This design was run with modified .lib files in place of the original ASAP7 PDK's. Gate delays, capacitances and power were changed (see the excerpt below), so these are not the results of the original ASAP7. The PDK's .lef, .gds and wire RC files are unchanged.

File: src/rtl/multicycle_control.sv
// Multicycle RISC-V control unit: Moore FSM sequencing fetch/decode/execute/memory/writeback,
// with the ALU operation decoded from the opcode and function fields.
module multicycle_control (
  input  logic       clk,
  input  logic       reset,
  input  logic [6:0] op,
  input  logic [2:0] funct3,
  input  logic       funct7b5,
  input  logic       zero,
  output logic       pc_write,
  output logic       adr_src,
  output logic       mem_write,
  output logic       ir_write,
  output logic       reg_write,
  output logic [1:0] result_src,
  output logic [1:0] alu_src_a,
  output logic [1:0] alu_src_b,
  output logic [1:0] imm_src,
  output logic [2:0] alu_control,
  output logic [3:0] state
);

  typedef enum logic [3:0] {
    S_FETCH    = 4'd0,
    S_DECODE   = 4'd1,
    S_MEMADR   = 4'd2,
    S_MEMREAD  = 4'd3,
    S_MEMWB    = 4'd4,
    S_MEMWRITE = 4'd5,
    S_EXECUTER = 4'd6,
    S_ALUWB    = 4'd7,
    S_EXECUTEI = 4'd8,
    S_JAL      = 4'd9,
    S_BEQ      = 4'd10
  } state_t;

  localparam logic [6:0] OP_LW   = 7'b0000011;
  localparam logic [6:0] OP_SW   = 7'b0100011;
  localparam logic [6:0] OP_R    = 7'b0110011;
  localparam logic [6:0] OP_I    = 7'b0010011;
  localparam logic [6:0] OP_BEQ  = 7'b1100011;
  localparam logic [6:0] OP_JAL  = 7'b1101111;

  typedef struct packed {
    logic       pc_update;
    logic       branch;
    logic       adr_src;
    logic       mem_write;
    logic       ir_write;
    logic       reg_write;
    logic [1:0] result_src;
    logic [1:0] alu_src_a;
    logic [1:0] alu_src_b;
    logic [1:0] alu_op;
  } ctrl_t;

  function automatic ctrl_t ctrl_for(input state_t s);
    ctrl_t c;
    c = '0;
    case (s)
      S_FETCH: begin
        c.ir_write = 1'b1; c.alu_src_b = 2'b10; c.result_src = 2'b10; c.pc_update = 1'b1;
      end
      S_DECODE:   begin c.alu_src_a = 2'b01; c.alu_src_b = 2'b01; end
      S_MEMADR:   begin c.alu_src_a = 2'b10; c.alu_src_b = 2'b01; end
      S_EXECUTEI: begin c.alu_src_a = 2'b10; c.alu_src_b = 2'b01; c.alu_op = 2'b10; end
      S_MEMREAD:  begin c.result_src = 2'b00; c.adr_src = 1'b1; end
      S_MEMWRITE: begin c.result_src = 2'b00; c.adr_src = 1'b1; c.mem_write = 1'b1; end
      S_MEMWB:    begin c.result_src = 2'b01; c.reg_write = 1'b1; end
      S_ALUWB:    begin c.result_src = 2'b00; c.reg_write = 1'b1; end
      S_EXECUTER: begin c.alu_src_a = 2'b10; c.alu_src_b = 2'b00; c.alu_op = 2'b10; end
      S_JAL: begin
        c.alu_src_a = 2'b01; c.alu_src_b = 2'b10; c.result_src = 2'b00; c.pc_update = 1'b1;
      end
      S_BEQ: begin
        c.alu_src_a = 2'b10; c.alu_src_b = 2'b00; c.alu_op = 2'b01; c.branch = 1'b1;
      end
      default: c = '0;
    endcase
    return c;
  endfunction

  // op[5] distinguishes R-type from I-ALU, so addi never turns into a subtract.
  function automatic logic [2:0] alu_decode(input logic [1:0] alu_op, input logic [2:0] f3,
                                            input logic op5, input logic f7b5);
    logic [2:0] r;
    r = 3'b000;
    case (alu_op)
      2'b01: r = 3'b001;
      2'b10: begin
        case (f3)
          3'b000:  r = (op5 & f7b5) ? 3'b001 : 3'b000;
          3'b010:  r = 3'b101;
          3'b110:  r = 3'b011;
          3'b111:  r = 3'b010;
          default: r = 3'b000;
        endcase
      end
      default: r = 3'b000;
    endcase
    return r;
  endfunction

  state_t state_q;
  state_t state_nxt;
  ctrl_t  ctrl_q;

  always_comb begin
    state_nxt = S_FETCH;
    case (state_q)
      S_FETCH: state_nxt = S_DECODE;
      S_DECODE: begin
        case (op)
          OP_LW, OP_SW: state_nxt = S_MEMADR;
          OP_R:         state_nxt = S_EXECUTER;
          OP_I:         state_nxt = S_EXECUTEI;
          OP_JAL:       state_nxt = S_JAL;
          OP_BEQ:       state_nxt = S_BEQ;
          default:      state_nxt = S_FETCH;
        endcase
      end
      S_MEMADR:   state_nxt = (op == OP_LW) ? S_MEMREAD : S_MEMWRITE;
      S_MEMREAD:  state_nxt = S_MEMWB;
      S_EXECUTER, S_EXECUTEI, S_JAL: state_nxt = S_ALUWB;
      default:    state_nxt = S_FETCH;
    endcase
  end

  // Control word is registered alongside the state, precomputed from the next state.
  always_ff @(posedge clk or posedge reset) begin
    if (reset) begin
      state_q <= S_FETCH;
      ctrl_q  <= ctrl_for(S_FETCH);
    end else begin
      state_q <= state_nxt;
      ctrl_q  <= ctrl_for(state_nxt);
    end
  end

  assign pc_write    = ctrl_q.pc_update | (ctrl_q.branch & zero);
  assign adr_src     = ctrl_q.adr_src;
  assign mem_write   = ctrl_q.mem_write;
  assign ir_write    = ctrl_q.ir_write;
  assign reg_write   = ctrl_q.reg_write;
  assign result_src  = ctrl_q.result_src;
  assign alu_src_a   = ctrl_q.alu_src_a;
  assign alu_src_b   = ctrl_q.alu_src_b;
  assign alu_control = alu_decode(ctrl_q.alu_op, funct3, op[5], funct7b5);
  assign state       = state_q;

  always_comb begin
    case (op)
      OP_SW:   imm_src = 2'b01;
      OP_BEQ:  imm_src = 2'b10;
      OP_JAL:  imm_src = 2'b11;
      default: imm_src = 2'b00;
    endcase
  end

endmodule

File: config.mk
export PLATFORM = asap7
export DESIGN_NAME = multicycle_control
export DESIGN_NICKNAME = d
export VERILOG_FILES = /design/src/rtl/multicycle_control.sv
export SDC_FILE = /design/constraint.sdc
export NUM_CORES = 1
export LEC_CHECK = 0
export BUFFER_PORTS_ARGS = -buffer_cell BUFx2_ASAP7_75t_R
export CAP_MARGIN = 20
export CORE_ASPECT_RATIO = 0.6
export CORE_MARGIN = 2
export CORE_UTILIZATION = 46
export CORNER = TC
export DETAILED_ROUTE_END_ITERATION = 10
export PLACE_DENSITY = 0.81
export SYNTH_ARGS = -nofsm -noshare
export SYNTH_HDL_FRONTEND = slang
export SYNTH_SLANG_ARGS = --single-unit
export TC_NLDM_LIB_FILES = /design/modified/asap7sc7p5t_AO_RVT_TT_nldm_211120.lib /design/modified/asap7sc7p5t_INVBUF_RVT_TT_nldm_220122.lib /design/modified/asap7sc7p5t_OA_RVT_TT_nldm_211120.lib /design/modified/asap7sc7p5t_SIMPLE_RVT_TT_nldm_211120.lib /design/modified/asap7sc7p5t_SEQ_RVT_TT_nldm_220123.lib
File: constraint.sdc
# times in ps, capacitances in fF
create_clock -name clk -period 180 [get_ports clk]
set_input_delay 27 -clock clk [delete_from_list [all_inputs] [get_ports clk]]
set_output_delay 27 -clock clk [all_outputs]
set_load 1 [all_outputs]
File: asap7_excerpts/config.mk
# From asap7/config.mk (excerpt)
# The design's config.mk overrides what is set with ?=.
export DONT_USE_CELLS          = *x1p*_ASAP7* *xp*_ASAP7*
export DONT_USE_CELLS          += SDF* ICG*
export PLACE_DENSITY ?= 0.60
export MIN_ROUTING_LAYER       ?= M2
export MIN_CLK_ROUTING_LAYER   ?= M4
export MAX_ROUTING_LAYER       ?= M7
File: asap7_excerpts/tech.lef
# From asap7/lef/asap7_tech_1x_201209.lef (excerpt)
LAYER M1
  TYPE ROUTING ;
  DIRECTION VERTICAL ;
  PITCH 0.036 ;
  WIDTH 0.018 ;
END M1
LAYER M2
  TYPE ROUTING ;
  DIRECTION HORIZONTAL ;
  WIDTH 0.018 ;
  PITCH 0.045 0.036 ;
END M2
LAYER M3
  TYPE ROUTING ;
  DIRECTION VERTICAL ;
  PITCH 0.036 ;
  WIDTH 0.018 ;
END M3
LAYER M4
  TYPE ROUTING ;
  DIRECTION HORIZONTAL ;
  PITCH 0.048 ;
  WIDTH 0.024 ;
END M4
LAYER M5
  TYPE ROUTING ;
  DIRECTION VERTICAL ;
  PITCH 0.048 ;
  WIDTH 0.024 ;
END M5
LAYER M6
  TYPE ROUTING ;
  DIRECTION HORIZONTAL ;
  PITCH 0.064 ;
  WIDTH 0.032 ;
END M6
LAYER M7
  TYPE ROUTING ;
  DIRECTION VERTICAL ;
  PITCH 0.064 ;
  WIDTH 0.032 ;
  TYPE ROUTING ;
  DIRECTION VERTICAL ;
END M7
# From asap7/lef/asap7sc7p5t_28_R_1x_220121a.lef (excerpt)
SITE asap7sc7p5t
  CLASS CORE ;
  SIZE 0.054 BY 0.270 ;
END asap7sc7p5t
File: asap7_excerpts/setRC.tcl
# From asap7/setRC.tcl (excerpt)
# Resistance in kohm and capacitance in fF, per um of wire. Final timing uses extracted values instead.
set_layer_rc -layer M2 -resistance 4.62311E-02 -capacitance 1.84542E-01
set_layer_rc -layer M3 -resistance 3.63251E-02 -capacitance 1.53955E-01
set_layer_rc -layer M4 -resistance 2.03083E-02 -capacitance 1.89434E-01
set_layer_rc -layer M5 -resistance 1.93005E-02 -capacitance 1.71593E-01
set_layer_rc -layer M6 -resistance 1.18619E-02 -capacitance 1.76146E-01
set_layer_rc -layer M7 -resistance 1.25311E-02 -capacitance 1.47030E-01
set_wire_rc -signal -resistance 3.23151E-02 -capacitance 1.73323E-01
set_wire_rc -clock -resistance 5.13971E-02 -capacitance 1.44549E-01
File: asap7_excerpts/modified/cells.lib
/* modified .lib: these are not the original PDK's values */
/* An excerpt, not the whole library; the values are the modified ones that the flow read. Cells:
   for some kinds of gate, the type with the most instances after synthesis of run 1. It also covers
   part of the worst setup path after layout of run 1. Delay tables are given for some arcs of that
   path, cut to the rows and columns near its slews and loads. Of an arc's conditions, only those
   that set its delay on the path are kept. The other tables are samples, cut to their first index
   points. Units and nominal conditions, the same in each file, are given once. Other cells,
   attributes and tables are omitted. */
/* /design/modified/asap7sc7p5t_AO_RVT_TT_nldm_211120.lib (modified) */
library (asap7sc7p5t_AO_RVT_TT_nldm_211120) {
  delay_model : table_lookup;
  capacitive_load_unit (1,ff);
  leakage_power_unit : "1pW";
  time_unit : "1ps";
  voltage_unit : "1V";
  nom_voltage : 0.7;
  lu_table_template (delay_template_7x7_x1) {
    variable_1 : input_net_transition;
    variable_2 : total_output_net_capacitance;
  }
  power_lut_template (power_template_7x7_x1) {
    variable_1 : input_transition_time;
    variable_2 : total_output_net_capacitance;
  }
  cell (AO21x1_ASAP7_75t_R) {
    area : 0.08748;
    leakage_power () {
      value : 60.6665;
    }
    pin (Y) {
      direction : output;
      function : "(A1 * A2) + (B)";
      timing () {
        related_pin : "B";
        timing_sense : positive_unate;
        timing_type : combinational;
        when : "(!A1 * A2)";
        cell_rise (delay_template_7x7_x1) {
          index_1 ("10, 20, 40");
          index_2 ("0.72, 1.44, 2.88");
          values ( \
            "9.92934, 11.9074, 15.6529", \
            "11.8291, 13.8132, 17.5663", \
            "14.4829, 16.4985, 20.292" \
          );
        }
      }
      internal_power () {
        related_pin : "B";
        when : "(!A1 * !A2)";
        rise_power (power_template_7x7_x1) {
          index_1 ("5, 10");
          index_2 ("0.72, 1.44");
          values ( \
            "0.137458, 0.142971", \
            "0.1318, 0.137002" \
          );
        }
      }
    }
    pin (A1) {
      direction : input;
      capacitance : 0.806236;
    }
    pin (A2) {
      direction : input;
      capacitance : 0.826529;
    }
    pin (B) {
      direction : input;
      capacitance : 0.827569;
    }
  }
}
/* /design/modified/asap7sc7p5t_INVBUF_RVT_TT_nldm_220122.lib (modified) */
library (asap7sc7p5t_INVBUF_RVT_TT_nldm_211120) {
  lu_table_template (delay_template_7x7_x1) {
    variable_1 : input_net_transition;
    variable_2 : total_output_net_capacitance;
  }
  power_lut_template (power_template_7x7_x1) {
    variable_1 : input_transition_time;
    variable_2 : total_output_net_capacitance;
  }
  cell (BUFx2_ASAP7_75t_R) {
    area : 0.0729;
    leakage_power () {
      value : 84.5841;
    }
    pin (Y) {
      direction : output;
      function : "A";
    }
    pin (A) {
      direction : input;
      capacitance : 0.55565;
    }
  }
  cell (BUFx3_ASAP7_75t_R) {
    area : 0.08748;
    pin (Y) {
      direction : output;
      function : "A";
      timing () {
        related_pin : "A";
        timing_sense : positive_unate;
        timing_type : combinational;
        cell_rise (delay_template_7x7_x1) {
          index_1 ("5, 10, 20");
          index_2 ("1.44, 2.88");
          values ( \
            "11.3486, 13.1298", \
            "12.6599, 14.4323", \
            "15.0955, 16.8502" \
          );
        }
      }
    }
    pin (A) {
      direction : input;
      capacitance : 0.654774;
    }
  }
  cell (INVx1_ASAP7_75t_R) {
    area : 0.04374;
    leakage_power () {
      value : 31.7185;
    }
    pin (Y) {
      direction : output;
      function : "!A";
      timing () {
        related_pin : "A";
        timing_sense : negative_unate;
        timing_type : combinational;
        cell_rise (delay_template_7x7_x1) {
          index_1 ("10, 20, 40");
          index_2 ("1.44, 2.88, 5.76");
          values ( \
            "9.0604, 13.5041, 22.4156", \
            "11.9095, 16.5084, 25.3169", \
            "16.1449, 22.0242, 31.1703" \
          );
        }
      }
      internal_power () {
        related_pin : "A";
        rise_power (power_template_7x7_x1) {
          index_1 ("5, 10, 20");
          index_2 ("0.72, 1.44, 2.88");
          values ( \
            "0.0936135, 0.0960629, 0.0977176", \
            "0.0895025, 0.0918133, 0.0925209", \
            "0.0880611, 0.0895217, 0.0924254" \
          );
        }
      }
    }
    pin (A) {
      direction : input;
      capacitance : 0.812106;
    }
  }
}
/* /design/modified/asap7sc7p5t_OA_RVT_TT_nldm_211120.lib (modified) */
library (asap7sc7p5t_OA_RVT_TT_nldm_211120) {
  lu_table_template (delay_template_7x7_x1) {
    variable_1 : input_net_transition;
    variable_2 : total_output_net_capacitance;
  }
  cell (OA21x2_ASAP7_75t_R) {
    area : 0.10206;
    leakage_power () {
      value : 115.584;
    }
    pin (Y) {
      direction : output;
      function : "(A1 * B) + (A2 * B)";
      timing () {
        related_pin : "A1";
        timing_sense : positive_unate;
        timing_type : combinational;
        cell_rise (delay_template_7x7_x1) {
          index_1 ("5, 10");
          index_2 ("1.44, 2.88, 5.76");
          values ( \
            "13.6727, 16.0633, 20.2125", \
            "14.6585, 17.0475, 21.1916" \
          );
        }
      }
    }
    pin (A1) {
      direction : input;
      capacitance : 0.532497;
    }
    pin (A2) {
      direction : input;
      capacitance : 0.561495;
    }
    pin (B) {
      direction : input;
      capacitance : 0.549748;
    }
  }
}
/* /design/modified/asap7sc7p5t_SIMPLE_RVT_TT_nldm_211120.lib (modified) */
library (asap7sc7p5t_SIMPLE_RVT_TT_nldm_211120) {
  lu_table_template (delay_template_7x7_x1) {
    variable_1 : input_net_transition;
    variable_2 : total_output_net_capacitance;
  }
  cell (AND4x1_ASAP7_75t_R) {
    area : 0.10206;
    leakage_power () {
      value : 46.0639;
    }
    pin (Y) {
      direction : output;
      function : "(A * B * C * D)";
      timing () {
        related_pin : "B";
        timing_sense : positive_unate;
        timing_type : combinational;
        cell_rise (delay_template_7x7_x1) {
          index_1 ("5, 10, 20, 40");
          index_2 ("0.72, 1.44");
          values ( \
            "19.0391, 21.8804", \
            "19.7638, 22.5892", \
            "21.2472, 24.0658", \
            "24.2321, 27.0839" \
          );
        }
      }
    }
    pin (A) {
      direction : input;
      capacitance : 0.588674;
    }
    pin (B) {
      direction : input;
      capacitance : 0.546996;
    }
    pin (C) {
      direction : input;
      capacitance : 0.543811;
    }
    pin (D) {
      direction : input;
      capacitance : 0.562101;
    }
  }
  cell (MAJx2_ASAP7_75t_R) {
    area : 0.13122;
    leakage_power () {
      value : 116.018;
    }
    pin (Y) {
      direction : output;
      function : "(A * B) + (A * C) + (B * C)";
      timing () {
        related_pin : "A";
        timing_sense : positive_unate;
        timing_type : combinational;
        cell_rise (delay_template_7x7_x1) {
          index_1 ("5, 10, 20");
          index_2 ("1.44, 2.88, 5.76");
          values ( \
            "11.5574, 13.6083, 17.0904", \
            "12.3442, 14.3909, 17.8729", \
            "14.0693, 16.1081, 19.5896" \
          );
        }
      }
    }
    pin (A) {
      direction : input;
      capacitance : 0.741046;
    }
    pin (B) {
      direction : input;
      capacitance : 1.39836;
    }
    pin (C) {
      direction : input;
      capacitance : 1.18917;
    }
  }
  cell (NAND2x1_ASAP7_75t_R) {
    area : 0.08748;
    leakage_power () {
      value : 60.2154;
    }
    pin (Y) {
      direction : output;
      function : "(!A) + (!B)";
      timing () {
        related_pin : "A";
        timing_sense : negative_unate;
        timing_type : combinational;
        cell_rise (delay_template_7x7_x1) {
          index_1 ("5, 10, 20");
          index_2 ("0.72, 1.44, 2.88");
          values ( \
            "7.99037, 10.2728, 14.7246", \
            "9.31123, 11.6686, 16.1055", \
            "12.128, 14.441, 18.9328" \
          );
        }
      }
    }
    pin (A) {
      direction : input;
      capacitance : 1.33675;
    }
    pin (B) {
      direction : input;
      capacitance : 1.33695;
    }
  }
  cell (NOR2x1_ASAP7_75t_R) {
    area : 0.08748;
    leakage_power () {
      value : 64.009;
    }
    pin (Y) {
      direction : output;
      function : "(!A * !B)";
      timing () {
        related_pin : "A";
        timing_sense : negative_unate;
        timing_type : combinational;
        cell_rise (delay_template_7x7_x1) {
          index_1 ("5, 10");
          index_2 ("0.72, 1.44, 2.88");
          values ( \
            "5.22283, 6.80169, 9.91205", \
            "6.06898, 7.66029, 10.7868" \
          );
        }
      }
    }
    pin (A) {
      direction : input;
      capacitance : 1.19162;
    }
    pin (B) {
      direction : input;
      capacitance : 1.21044;
    }
  }
  cell (OR2x2_ASAP7_75t_R) {
    area : 0.08748;
    leakage_power () {
      value : 88.6097;
    }
    pin (Y) {
      direction : output;
      function : "(A) + (B)";
      timing () {
        related_pin : "A";
        timing_sense : positive_unate;
        timing_type : combinational;
        cell_rise (delay_template_7x7_x1) {
          index_1 ("5, 10");
          index_2 ("1.44, 2.88");
          values ( \
            "10.8403, 12.8169", \
            "11.8739, 13.8599" \
          );
        }
      }
    }
    pin (A) {
      direction : input;
      capacitance : 0.684068;
    }
    pin (B) {
      direction : input;
      capacitance : 0.703031;
    }
  }
  cell (TIEHIx1_ASAP7_75t_R) {
    area : 0.04374;
    leakage_power () {
      value : 0.499795;
    }
    pin (H) {
      direction : output;
      function : "1";
    }
  }
  cell (XOR2x2_ASAP7_75t_R) {
    area : 0.16038;
    leakage_power () {
      value : 177.078;
    }
    pin (Y) {
      direction : output;
      function : "(A * !B) + (!A * B)";
      timing () {
        related_pin : "A";
        timing_sense : positive_unate;
        timing_type : combinational;
        when : "!B";
        cell_rise (delay_template_7x7_x1) {
          index_1 ("5, 10");
          index_2 ("1.44, 2.88, 5.76");
          values ( \
            "16.798, 19.6469, 24.5294", \
            "17.6777, 20.5247, 25.4071" \
          );
        }
      }
    }
    pin (A) {
      direction : input;
      capacitance : 1.03134;
    }
    pin (B) {
      direction : input;
      capacitance : 1.08867;
    }
  }
}
/* /design/modified/asap7sc7p5t_SEQ_RVT_TT_nldm_220123.lib (modified) */
library (asap7sc7p5t_SEQ_RVT_TT_nldm_220123) {
  lu_table_template (delay_template_7x7) {
    variable_1 : input_net_transition;
    variable_2 : total_output_net_capacitance;
  }
  power_lut_template (passive_power_template_7x1) {
    variable_1 : input_transition_time;
  }
  cell (DFFASRHQNx1_ASAP7_75t_R) {
    area : 0.37908;
    leakage_power () {
      value : 132.735;
    }
    pin (QN) {
      direction : output;
      function : "IQN";
      timing () {
        related_pin : "CLK";
        timing_sense : non_unate;
        timing_type : rising_edge;
        cell_fall (delay_template_7x7) {
          index_1 ("10, 20, 40");
          index_2 ("1.44, 2.88");
          values ( \
            "53.8721, 62.0509", \
            "56.8952, 65.0756", \
            "61.9937, 70.1765" \
          );
        }
      }
    }
    pin (CLK) {
      direction : input;
      capacitance : 0.490673;
      internal_power () {
        when : "(!D * !RESETN * !SETN * !QN)";
        rise_power (passive_power_template_7x1) {
          index_1 ("5, 10");
          values ( \
            "0.360469, 0.356546" \
          );
        }
      }
    }
    pin (D) {
      direction : input;
      capacitance : 0.59538;
    }
    pin (RESETN) {
      direction : input;
      capacitance : 0.784177;
    }
    pin (SETN) {
      direction : input;
      capacitance : 1.14422;
    }
    ff (IQN,IQNN) {
      clear : "!SETN";
      clocked_on : "CLK";
      next_state : "!D";
      preset : "!RESETN";
    }
  }
}
The following results are with the modified .lib, not the original.
* Word level (Yosys, flattened, before mapping) *
Index checks and enable logic that the tools add are counted.

word-level totals
  register bits after elaboration = 18
  logic and storage cells = 70
  output and inout port bits = 20

cells by class
  reduce and logical (&&, ||, !) cells = 12
  equality and inequality tests = 27
  bitwise operators = 3
  mux-type cells = 17

operators by type and width
  cell                                                             count
  4-bit one-hot mux with 5 select lines                            2
  4-bit by 3-bit == test with 1-bit output, second input constant  5
  4-bit == test, second input constant                             5
  4-bit by 2-bit == test with 1-bit output, second input constant  4
  2-bit one-hot mux with 2 select lines                            4
  7-bit by 6-bit == test with 1-bit output, second input constant  2
  7-bit == test, second input constant                             2
  3-bit one-hot mux with 4 select lines                            1
  2-bit OR reduction                                               6
  4-bit by 1-bit == test with 1-bit output, second input constant  2
  4-bit logical NOT                                                2
  7-bit by 2-bit == test with 1-bit output, second input constant  1
  7-bit by 5-bit == test with 1-bit output, second input constant  1
  1-bit 2-to-1 mux                                                 7
  3-bit == test, second input constant                             2
  2-bit one-hot mux with 3 select lines                            1
  3-bit one-hot mux with 2 select lines                            1
  3-bit OR reduction                                               2
  4-bit OR reduction                                               1
  3-bit by 2-bit == test with 1-bit output, second input constant  1
  3-bit logical NOT                                                1
  3-bit 2-to-1 mux                                                 1
  1-bit bitwise AND                                                2
  2-bit by 1-bit == test with 1-bit output, second input constant  1
  other kinds (2)                                                  2

* Logic depth before layout (Yosys ltp) *
Gate-level depths: netlist of run 1.

  depth in word-level cells = 7
  mapped depth = 7
  mapped depth without buffers = 6

* Least setup slack after synthesis of run 1 *
OpenSTA, ideal clock, no wires.

  kind = register to register
  start = reg state_q[0], in the netlist state[0]
  end = reg ctrl_q (netlist bit alu_src_b[0])
  period minus slack after synthesis = 181.8 ps
  arrival = 165.4 ps
  path slack = -1.8 ps
  cell stages (with the launch flop) = 8
  data required time = 163.5 ps
  path through = DFFASRHQNx1 BUFx12f INVx6 AND4x1 BUFx6f AND3x2 OA21x2 AO22x2

between the ends
  cells in the longest elaborated chain, start to end = 6
  elaborated cells on any way between the ends = 17

ends and longest elaborated chain
  what                                                                              RTL line  source
  start, declared                                                                   104       state_t state_q;
  start signal, assigned                                                            135       state_q <= state_nxt;
  4-bit by 3-bit == test with 1-bit output / 4-bit == test (equally long branches)  110       case (state_q)
  3-bit OR reduction                                                                110
  4-bit one-hot mux with 5 select lines (*)                                         110
  4-bit == test (tied with other cells)                                             60        case (s)
  3-bit OR reduction (no line) / 2-bit OR reduction (equally long branches)         -
  2-bit one-hot mux with 2 select lines (*)                                         60
  end signal, assigned                                                              133       ctrl_q <= ctrl_for(S_FETCH);
  end signal, assigned                                                              136       ctrl_q <= ctrl_for(state_nxt);
  end, declared                                                                     106       ctrl_t ctrl_q;

Mark *: on every way between the ends. The rest lies on a longest branch, timed or not.

* Final worst setup path of run 1 *
  start = reg ctrl_q[1] (netlist name)
  end = out alu_control[0]

between the ends
  cells in the longest elaborated chain, start to end = 2
  elaborated cells on any way between the ends = 3

ends and longest elaborated chain
  what                                                                              RTL line  source
  2-bit == test / 2-bit by 1-bit == test with 1-bit output (equally long branches)  88        case (alu_op)
  3-bit one-hot mux with 2 select lines (*)                                         88
  end, declared                                                                     19        output logic [2:0] alu_control,

Marks and branches as above.

* The excerpt's cells in the synthesized netlist of run 1 *
instances and area
  cell              count  area (um2)
  INVx1             22     0.962
  DFFASRHQNx1       15     5.686
  AO21x1            11     0.962
  AND4x1            7      0.714
  BUFx2             7      0.510
  NAND2x1           6      0.525
  OR2x2             4      0.350
  OA21x2            3      0.306
  BUFx3             3      0.262
  NOR2x1            3      0.262
  XOR2x2            1      0.160
  MAJx2             1      0.131
  TIEHIx1           1      0.044
  other types (15)  29     3.164
  total             113    14.041

* Worst setup path after layout of run 1, arc by arc *
Loads are pin plus wire capacitance. Wire resistance can move a delay away from a plain table lookup.

start of the path
  kind = register to output
  launch clock arrival = 32.7 ps

arc by arc
  cell         arc        transitions   input wire delay (ps)  slew at the input (ps)  fanout  load capacitance (fF)  arc delay (ps)  arrival at the output (ps)
  DFFASRHQNx1  CLK -> QN  rise -> fall  0.0                    21.3                    2       1.70                   58.7            91.4
  INVx1        A -> Y     fall -> rise  0.1                    26.9                    3       2.03                   15.4            106.9
  AND4x1       B -> Y     rise -> rise  0.1                    19.2                    1       1.00                   22.2            129.2
  AO21x1       B -> Y     rise -> rise  0.1                    11.7                    1       0.79                   10.4            139.7
  BUFx3        A -> Y     rise -> rise  0.1                    7.5                     1       1.19                   11.7            151.4

at the end point
  arrival = 151.6 ps
  data required time = 153.0 ps
  path slack = 1.4 ps

The following results are with the modified .lib, not the original.
==> results of run 1 <==
-- metrics by stage --
step	instances	area, sq um
finish	189	17.8
global route	189	17.8
CTS	189	17.7
detailed placement	185	17.4
global placement	185	17.4
floorplan	127	14.6
-- final cells by class --
| class | instances | area, sq um |
|---|---|---|
| fill | 156 | 10.9 |
| clock buffer | 3 | 0.219 |
| multi-input combinational | 59 | 5.93 |
| clock inverter | 1 | 0.0583 |
| tap | 30 | 0.875 |
| timing repair buffer | 40 | 3.09 |
| inverter | 26 | 1.25 |
| sequential | 15 | 5.69 |
| tie | 15 | 0.656 |
-- metal layers --
metal	vias to the layer above	track usage	wire length, microns
M6	0	0	0
M1	436	-	-
M4	17	0.0250	43
M7	-	0	0
M2	542	0.0830	106
M3	77	0.0709	129
M5	0	0.0234	19
-- synthesized netlist by cell type --
cell         instances  share of area
AND2x2               5          0.031
AND3x1               7          0.044
AND3x2               2          0.015
AND4x1               7          0.051
AND5x1               2          0.017
AO21x1              11          0.069
AO22x2               1          0.010
AO32x1               1         0.0083
AO32x2               1         0.0093
AOI211x1             1          0.012
AOI221x1             1          0.015
BUFx12f              1          0.019
BUFx2                7          0.036
BUFx3                3          0.019
BUFx6f               1          0.010
DFFASRHQNx1         15           0.40
INVx1               22          0.069
INVx2                3          0.012
INVx6                1         0.0083
MAJx2                1         0.0093
NAND2x1              6          0.037
NOR2x1               3          0.019
OA211x2              1         0.0083
OA21x2               3          0.022
OR2x2                4          0.025
OR3x1                1         0.0062
TIEHIx1              1         0.0031
XOR2x2               1          0.011
-- worst max-delay path, cell delays in order (launching register included) --
cell         delay (ps)
DFFASRHQNx1          59
INVx1                15
AND4x1               22
AO21x1               10
BUFx3                12
-- how the worst max path moves through the flow --
stage / start / to / slack (ps) / depth (start not counted)
detailed placement: state[0]$_DFF_PP0_ / alu_src_b[0]$_DFF_PP0_ / 10 / 6
finish: ctrl_q[1]$_DFF_PP0_ / alu_control[0] / 1 / 4
floorplan: state[0]$_DFF_PP0_ / alu_src_b[0]$_DFF_PP0_ / 0.4 / 7
global route: ctrl_q[1]$_DFF_PP0_ / alu_control[0] / -3 / 4
CTS: ctrl_q[1]$_DFF_PP0_ / alu_control[0] / 1 / 4
global placement: state[0]$_DFF_PP0_ / alu_src_b[0]$_DFF_PP0_ / 13 / 6
-- power groups by stage --
stage	Sequential, mW	Combinational (mW)	Clock, mW
floorplan	0.145	0.194	0
global placement	0.145	0.211	0
detailed placement	0.145	0.213	0
CTS	0.142	0.213	0.0603
global route	0.142	0.223	0.0642
finish	0.142	0.213	0.0592
-- cell families (layout without fill, tap and decap cells) --
family | count (synthesis) | count (layout) | share of synthesized area
other | 1 | 15 | 0.00312
adders and majority gates | 1 | 1 | 0.00935
xor gates and xnor gates | 1 | 1 | 0.0114
buffers and inverters | 38 | 70 | 0.173
DFF | 15 | 15 | 0.405
and+or+nand+nor | 37 | 37 | 0.244
AOI/OAI and AO/OA | 20 | 20 | 0.154
-- repair_timing --
action	CTS	global route
setup endpoints to repair	0	2
resized for setup	0	2
hold buffers	0	0
==> flow_summary_export.csv, run 1 <==
group,metric,value,unit
outcome,status,"finished clean",
timing,hold_ws,4.51,ps
power,power_frac_clock,0.143,
run,max_cap_viol_count,0,
drt,drc,0,
power,total_power,414,uW
clock_network,cts.htree.levels,1,
clock_network,cts_buffers,3,
timing,post-route-min-period,179,ps
placed_design,pre_cts_ws,9.79,ps
global_routing,grt_pass1_vias,1012,
power,comb_power_share,0.515,
drt,drt-initial-drc-count,11,
critical_path,start_kind,"register",
timing,grt_setup_unrepaired,"true",
clock_network,cts_tree,"done",
clock_network,cts_buffer_depth,2,
critical_path,r2r_slack,4,ps
critical_path,crit_path_max_fanout,3,
clock_network,cts_sinks,15,
clock_network,cts-root-buf,"BUFx2",
yosys,netlist_instances,113,
yosys,synth-seq-area-share,0.405,
layout,nets,174,
drt,detailroute.via_count,1072,
power,intPower,276,uW
drt,wl_per_cell,1.58,microns
power,ir_worst_vdd,4.27,mV
timing,setup_tns,0,ps
timing,hold_violations,0,
clock_network,insertion_delay,33,ps
global_routing,grt_max_degree,11,
global_routing,overflow,0,
yosys,synth-seq-cells,15,
floorplanning,core,28.6,sq um
yosys,synth_cell_types,28,
critical_path,crit_arrival,152,ps
floorplanning,die_width,11.1,microns
layout,diodes,0,
power,switching_share,0.332,
yosys,synth.avg_cell_area,0.124,sq um
drt,firstDrtPassIters,2,
critical_path,crit_type,"reg -> out",
clock_network,post-cts-setup-buffers,0,
timing,finalCritPeriodShare,0.992,
power,p_leak,7.89,nW
timing,max_freq,5600,MHz
placed_design,place.port_buffers,33,
yosys,syn_area,14.0,sq um
floorplanning,die_height,8.28,microns
critical_path,required,153,ps
floorplanning,dieArea,92.2,sq um
timing,setup_violations,0,
layout,syn_to_final_growth,26.6,%
layout,largest_register_ffs,4,
critical_path,reg2reg_to,"alu_src_b[0]$_DFF_PP0_",
clock_network,clk_pin_slew,21,ps
power,power_density,23300,mW/mm^2
floorplanning,start_util,0.490,
yosys,ys_warn_count,1,
drt,drt_wl_total,299,microns
power,p_switching,138,uW
placed_design,gp_congestion,0.510,
timing,finClkSkew,2.71,ps
timing,worstMarginPinSlew,77.5,ps
drt,vias_per_cell,5.67,
critical_path,r2r_cells,6,
floorplanning,rows,15,
layout,drive_above_1_share,0.428,
layout,final_util,0.620,
power,p_seq_frac,0.342,
floorplanning,boundaryPins,34,
global_routing,grt_pass1_wl,482,microns
timing,relSlewSlack,0.758,
min_path,hp-class,"in -> async",
placed_design,place_hpwl,259,microns
layout,layout_common_cells,"35 x BUFx2, 22 x INVx1, 15 x DFFASRHQNx1, 15 x TIEHIx1, 11 x AO21x1",
timing,report.final.slew_viol_count,0,
global_routing,grt_usage,0.0409,
critical_path,endpoint_kind,"output port",
layout,final_common_cell,"BUFx2",
timing,fin_ws,1.43,ps
drt,ant_nets,0,
critical_path,r2r_start,"state[0]$_DFF_PP0_",
No activity file was read; power rests on OpenSTA's default activity.
==> run 2: changes to the inputs <==
--- a/config.mk
+++ b/config.mk
@@ -5,14 +5,15 @@
 export SDC_FILE = /design/constraint.sdc
 export NUM_CORES = 1
 export LEC_CHECK = 0
+export ABC_AREA = 1
 export BUFFER_PORTS_ARGS = -buffer_cell BUFx2_ASAP7_75t_R
 export CAP_MARGIN = 20
 export CORE_ASPECT_RATIO = 0.6
 export CORE_MARGIN = 2
-export CORE_UTILIZATION = 46
+export CORE_UTILIZATION = 47
 export CORNER = TC
 export DETAILED_ROUTE_END_ITERATION = 10
-export PLACE_DENSITY = 0.81
+export PLACE_DENSITY = 0.82
 export SYNTH_ARGS = -nofsm -noshare
 export SYNTH_HDL_FRONTEND = slang
 export SYNTH_SLANG_ARGS = --single-unit
The following results are with the modified .lib, not the original.
==> run 2 against run 1 <==
  * The flow now finishes with violations (setup timing)
  * Synthesized area is 7.6% higher
  * Clock skew up 0.17 ps
  * Worst setup slack got worse by 3.2 ps
  * Core utilization rose by 7.9 points
  * Combinational power is 110% higher
  * Largest cell class unchanged
  * Largest power group unchanged
==> flow_summary_export.csv, run 2 <==
group,metric,value,unit
outcome,status,"finished, violations left",
outcome,violations,"setup timing",
clock_network,cts_buffers,3,
clock_network,cts.htree.levels,1,
floorplanning,core,29.3,sq um
timing,setup_tns,-4.00,ps
layout,final_common_cell,"BUFx2",
yosys,synthArstFlopShare,1.00,
critical_path,crit_path_max_fanout,3,
placed_design,place_hpwl,284,microns
yosys,yosysTopAreaCell,"DFFASRHQNx1",
floorplanning,dieArea,95.0,sq um
placed_design,place.port_buffers,33,
drt,detailroute.via_count,1127,
clock_network,postCtsHoldBufs,0,
run,max_cap_viol_count,0,
yosys,yosysMostFrequentCell,"INVx1",
timing,worstMarginPinSlew,62.6,ps
clock_network,cts_tree,"done",
critical_path,crit_type,"reg -> reg",
clock_network,cts-root-buf,"BUFx2",
drt,wl_per_cell,1.54,microns
placed_design,place_inst,199,
drt,routed-wl-m3,138,microns
timing,finalCritPeriodShare,1.01,
clock_network,cts_sinks,15,
global_routing,grt_pass1_wl,510,microns
floorplanning,rows,15,
yosys,ys_warn_count,1,
clock_network,clk_pin_slew,22,ps
timing,report.final.slew_viol_count,0,
power,p_leak,9.75,nW
power,comb_power_share,0.654,
global_routing,grt_max_degree,10,
drt,vias_per_cell,5.29,
drt,drt-initial-drc-count,24,
global_routing,overflow,0,
timing,post-route-min-period,182,ps
timing,setup_violations,3,
power,switching_share,0.402,
clock_network,cts_buffer_depth,2,
layout,drive_above_1_share,0.443,
drt,drc,0,
yosys,synth_cell_types,25,
timing,hold_violations,0,
floorplanning,start_util,0.515,
global_routing,grt_usage,0.0418,
critical_path,crit_arrival,199,ps
global_routing,grt_pass1_vias,1055,
layout,layout_common_cells,"35 x BUFx2, 22 x INVx1, 15 x DFFASRHQNx1, 15 x TIEHIx1, 15 x BUFx3",
yosys,ys_top_cells_by_area,"DFFASRHQNx1 38%, NOR2x1 8.7%, OAI21x1 8.5%, INVx1 6.7%, AND2x2 4.6%",
drt,m4_length,43,microns
timing,finClkSkew,2.88,ps
drt,firstDrtPassIters,2,
layout,syn_to_final_growth,35.7,%
yosys,yosys.area.top_type_share,0.376,
yosys,yosys-top-cells-count,"23 x INVx1, 15 x DFFASRHQNx1, 15 x NOR2x1",
critical_path,endpoint_kind,"register",
timing,max_freq,5500,MHz
min_path,hp-class,"in -> async",
power,ir_worst_vdd,8.09,mV
layout,layoutNonFillerInstCount,213,
floorplanning,boundaryPins,34,
clock_network,insertion_delay,32,ps
power,power_density,33700,mW/mm^2
power,p_switching,277,uW
power,power_frac_clock,0.085,
placed_design,gp_congestion,0.500,
drt,drt_wl_total,328,microns
timing,grt_setup_unrepaired,"true",
yosys,synth.avg_cell_area,0.124,sq um
floorplanning,die_width,11.3,microns
layout,diodes,0,
layout,largest_register_ffs,4,
power,p_seq_frac,0.261,
layout,nets,198,
yosys,netlist_instances,122,
timing,fin_ws,-1.74,ps
critical_path,start_kind,"register",
yosys,synth_flop_cell,"DFFASRHQNx1",
yosys,synth-seq-cells,15,
timing,relSlewSlack,0.805,
power,intPower,413,uW
drt,m2_length,135,microns
drt,ant_nets,0,
critical_path,required,197,ps
yosys,syn_area,15.1,sq um
yosys,synth-seq-area-share,0.376,
floorplanning,die_height,8.39,microns
[run 2: cell types whose count changed after synthesis, sizes merged, moves of 5 or more]
cell / previous run / this run
NOR2: 3 / 16
AND4: 7 / 1
AO21: 11 / 2
OAI21: 0 / 11
BUF: 12 / 7
[run 2: repair_timing]
item                       4_1_cts  5_1_grt
resized for setup                0        2
setup buffers                    5        5
setup endpoints to repair        3        6
pin swaps                        3        2
[run 2: cells by family (layout without fill, tap and decap cells)]
family	count (synthesis)	count (layout)	share of synthesized area
AOI/OAI and AO/OA	17	17	0.127
DFF	15	15	0.376
other	1	15	0.00290
and+or+nand+nor	53	53	0.363
buffers and inverters	36	83	0.130
[run 2: final timing paths]
check	to	cells past startpoint	slack, ps	start
worst min register to register	result_src[0]$_DFF_PP0_	3	73	state[0]$_DFF_PP0_
worst max-delay path	alu_src_b[0]$_DFF_PP0_	8	-2	state[3]$_DFF_PP0_
max in group asynchronous	reg_write$_DFF_PP0_	3	131	reset
worst min-delay path	alu_src_b[0]$_DFF_PP0_	2	0.9	reset
min in group clk	mem_write$_DFF_PP0_	3	17	op[4]
worst max register to register	alu_src_b[0]$_DFF_PP0_	8	-2	state[3]$_DFF_PP0_
[run 2: through the flow]
| stage | hold WS [ps] | setup WS, ps | cell area, sq um | util | power, mW |
|---|---|---|---|---|---|
| finish | 0.907 | -1.74 | 20.5 | 0.700 | 0.690 |
| global route | 1.70 | -6.90 | 20.5 | 0.700 | 0.713 |
| CTS | 0.937 | -0.575 | 20.0 | 0.682 | 0.660 |
| detailed placement | 39.2 | 2.09 | 19.3 | 0.657 | 0.582 |
| global placement | 39.3 | 5.73 | 19.3 | 0.657 | 0.579 |
| floorplan | 34.7 | -11.7 | 15.8 | - | 0.482 |
[run 2: cell type report]
type,count,area [sq um]
clock buffers,3,0.219
clock inverters,1,0.0583
fillers,155,8.81
inverters,29,1.46
multi-input cells,70,7.46
flip-flops and latches,15,5.69
well taps,30,0.875
tie cells,15,0.656
repair buffers,50,4.08
[run 2: layer usage]
metal,up-vias,global-route usage,share of wire
M5,0,0.0126,0.037
M7,-,0,0
M1,470,-,-
M2,573,0.0970,0.41
M6,0,0,0
M3,73,0.0767,0.42
M4,11,0.0180,0.13
[run 2: worst max-delay path, cell delays in order, from the launching register on]
cell,delay [ps]
DFFASRHQNx1,67
BUFx3,21
NAND2x1,11
OR3x1,14
OAI21x1,11
NOR3x1,13
NAND2x2,11
NOR2x1,6
OR2x2,10
[run 2: power by group through the flow]
stage | sequential [mW] | combinational [mW] | clock, mW
floorplan | 0.201 | 0.281 | 0
global placement | 0.183 | 0.396 | 0
detailed placement | 0.183 | 0.399 | 0
CTS | 0.180 | 0.421 | 0.0588
global route | 0.182 | 0.470 | 0.0619
finish | 0.180 | 0.451 | 0.0588
==> run 3: changes to the inputs <==
--- a/config.mk
+++ b/config.mk
@@ -9,11 +9,12 @@
 export BUFFER_PORTS_ARGS = -buffer_cell BUFx2_ASAP7_75t_R
 export CAP_MARGIN = 20
 export CORE_ASPECT_RATIO = 0.6
-export CORE_MARGIN = 2
+export CORE_MARGIN = 1
 export CORE_UTILIZATION = 47
 export CORNER = TC
 export DETAILED_ROUTE_END_ITERATION = 10
 export PLACE_DENSITY = 0.82
+export REMOVE_ABC_BUFFERS = 1
 export SYNTH_ARGS = -nofsm -noshare
 export SYNTH_HDL_FRONTEND = slang
 export SYNTH_SLANG_ARGS = --single-unit
==> constraint.sdc (replaced) <==
# times in ps, capacitances in fF
create_clock -name clk -period 160 [get_ports clk]
set_input_delay 24 -clock clk [delete_from_list [all_inputs] [get_ports clk]]
set_output_delay 24 -clock clk [all_outputs]
set_load 1 [all_outputs]
The following results are with the modified .lib, not the original.
==> run 3 against run 2 <==
  * The run still ends with setup timing unresolved
  * Power rose by 33%
  * Sequential share of layout area is 2.6 points lower
  * Fmax up 1.3%
  * Cell count is 8.5% higher
  * Die area is 37% lower
  * Sequential cell count unchanged
  * Global-route usage is 2.5 points higher
  * Critical path depth stayed put
==> flow_summary_export.csv, run 3 (synthesis results as in run 2) <==
group,metric,value,unit
layout,multiInputGateArea,7.58,sq um
critical_path,worst-path-stages,8,
layout,diodes,0,
clock_network,cts.htree.levels,1,
floorplanning,die_height,6.39,microns
clock_network,insertion_delay,32,ps
outcome,violations,"setup timing",
layout,regArea,5.69,sq um
layout,final_util,0.765,
critical_path,cpMaxStageDelayCell,"DFFASRHQNx1",
drt,wl_per_cell,1.41,microns
critical_path,crit_chain,"BUFx3 -> AND2x4 -> NAND2x2 -> INVx3 -> AOI21x1 -> OAI21x1 -> OR2x2 -> OAI21x1",
critical_path,startpoint,"state[3]$_DFF_PP0_",
layout,fill_cells,154,
timing,hold_violations,0,
power,p_leak,12.2,nW
power,total_power,921,uW
outcome,status,"finished, violations left",
layout,syn_to_final_growth,49.5,%
drt,firstDrtPassIters,2,
clock_network,clk_pin_slew,22,ps
placed_design,place.port_buffers,33,
placed_design,place_area,20.5,sq um
critical_path,crit_arrival,196,ps
critical_path,cp_top_family,"flip-flops",
layout,nets,216,
timing,hold_ws,12.9,ps
layout,final_area,22.6,sq um
drt,drt_wl_total,325,microns
critical_path,r2r_slack,-19,ps
timing,relSlewSlack,0.644,
critical_path,r2r_cells,8,
critical_path,required,177,ps
layout,layout_common_cells,"36 x BUFx3, 29 x BUFx2, 19 x INVx1",
timing,max_freq,5570,MHz
critical_path,critPathMaxStageDelay,52,ps
critical_path,reg2reg_to,"alu_src_a[1]$_DFF_PP0_",
critical_path,start_kind,"register",
timing,setup_tns,-139,ps
floorplanning,boundaryPins,34,
clock_network,cts-root-buf,"BUFx2",
layout,drive_above_1_share,0.517,
placed_design,gp_congestion,0.467,
global_routing,grt_usage,0.0668,
placed_design,place_inst,215,
floorplanning,die_width,9.32,microns
clock_network,cts_buffers,3,
critical_path,critPathBufInv,2,
drt,ant_nets,0,
critical_path,crit_top_cell,"OAI21x1",
floorplanning,dieArea,59.6,sq um
clock_network,cts_buffer_depth,2,
critical_path,crit_path_max_fanout,7,
critical_path,crit_type,"reg -> reg",
drt,detailroute.via_count,1264,
drt,drc,0,
clock_network,cts_tree,"done",
timing,post-route-min-period,179,ps
timing,worstMarginPinSlew,114,ps
power,power_density,40800,mW/mm^2
layout,largest_register_ffs,4,
critical_path,worstSetupEndpoint,"alu_src_a[1]$_DFF_PP0_",
global_routing,overflow,0,
timing,grt_setup_unrepaired,"true",
drt,vias_per_cell,5.47,
global_routing,grt_pass1_vias,1236,
timing,finalCritPeriodShare,1.12,
timing,report.final.slew_viol_count,0,
power,ir_worst_vdd,9.88,mV
floorplanning,rows,15,
layout,layoutNonFillerInstCount,231,
timing,setup_violations,17,
run,max_cap_viol_count,0,
placed_design,pre_cts_ws,-16.1,ps
clock_network,cts_sinks,15,
floorplanning,start_util,0.512,
global_routing,grt_max_degree,16,
critical_path,endpoint_kind,"register",
placed_design,place_hpwl,258,microns
timing,fin_ws,-19.4,ps
min_path,hp-class,"in -> async",
critical_path,r2r_start,"state[3]$_DFF_PP0_",
floorplanning,core,29.5,sq um
timing,finClkSkew,2.80,ps
global_routing,grt_pass1_wl,518,microns
layout,final_common_cell,"BUFx3",
drt,drt-initial-drc-count,9,
-- run 3: worst min path at each step --
| stage | startpoint | endpoint | slack, ps | cells after the start |
|---|---|---|---|---|
| floorplan | op[6] | mem_write$_DFF_PP0_ | 32 | 2 |
| global placement | reset | reg_write$_DFF_PP0_ | 50 | 2 |
| detailed placement | reset | alu_src_b[0]$_DFF_PP0_ | 50 | 2 |
| CTS | reset | alu_src_b[0]$_DFF_PP0_ | 13 | 2 |
| global route | reset | alu_src_b[0]$_DFF_PP0_ | 14 | 2 |
| finish | reset | alu_src_b[0]$_DFF_PP0_ | 13 | 2 |
-- run 3: layer usage --
layer	wire [microns]	track usage	share of wire
M2	117	0.148	0.36
M3	154	0.133	0.47
M4	45	0.0226	0.14
M6	0	0	0
M7	0	0	0
M5	8	0.0233	0.025
-- run 3: cell type report --
type	instances	share of cell area
Tie cell	15	0.0291
Timing Repair Buffer	68	0.265
Clock buffer	4	0.0129
Multi-Input combinational cell	70	0.336
Inverter	29	0.0665
Sequential cell	15	0.252
Tap cell	30	0.0387
-- run 3: repair_timing --
item                                    4_1_cts  5_1_grt
pin swaps                                     9       11
hold endpoints to repair                      0        0
hold buffers                                  0        0
endpoints found under the setup margin       14       19
setup buffers                                 9        8
resized for setup                            15        7
-- run 3: power breakdown --
group          switching, mW  internal, mW  leakage [nW]  total [mW]
Combinational          0.287         0.359          11.0       0.646
Sequential            0.0155         0.187          1.07       0.202
Clock                 0.0376        0.0354         0.169      0.0730
Total                  0.340         0.581          12.2       0.921
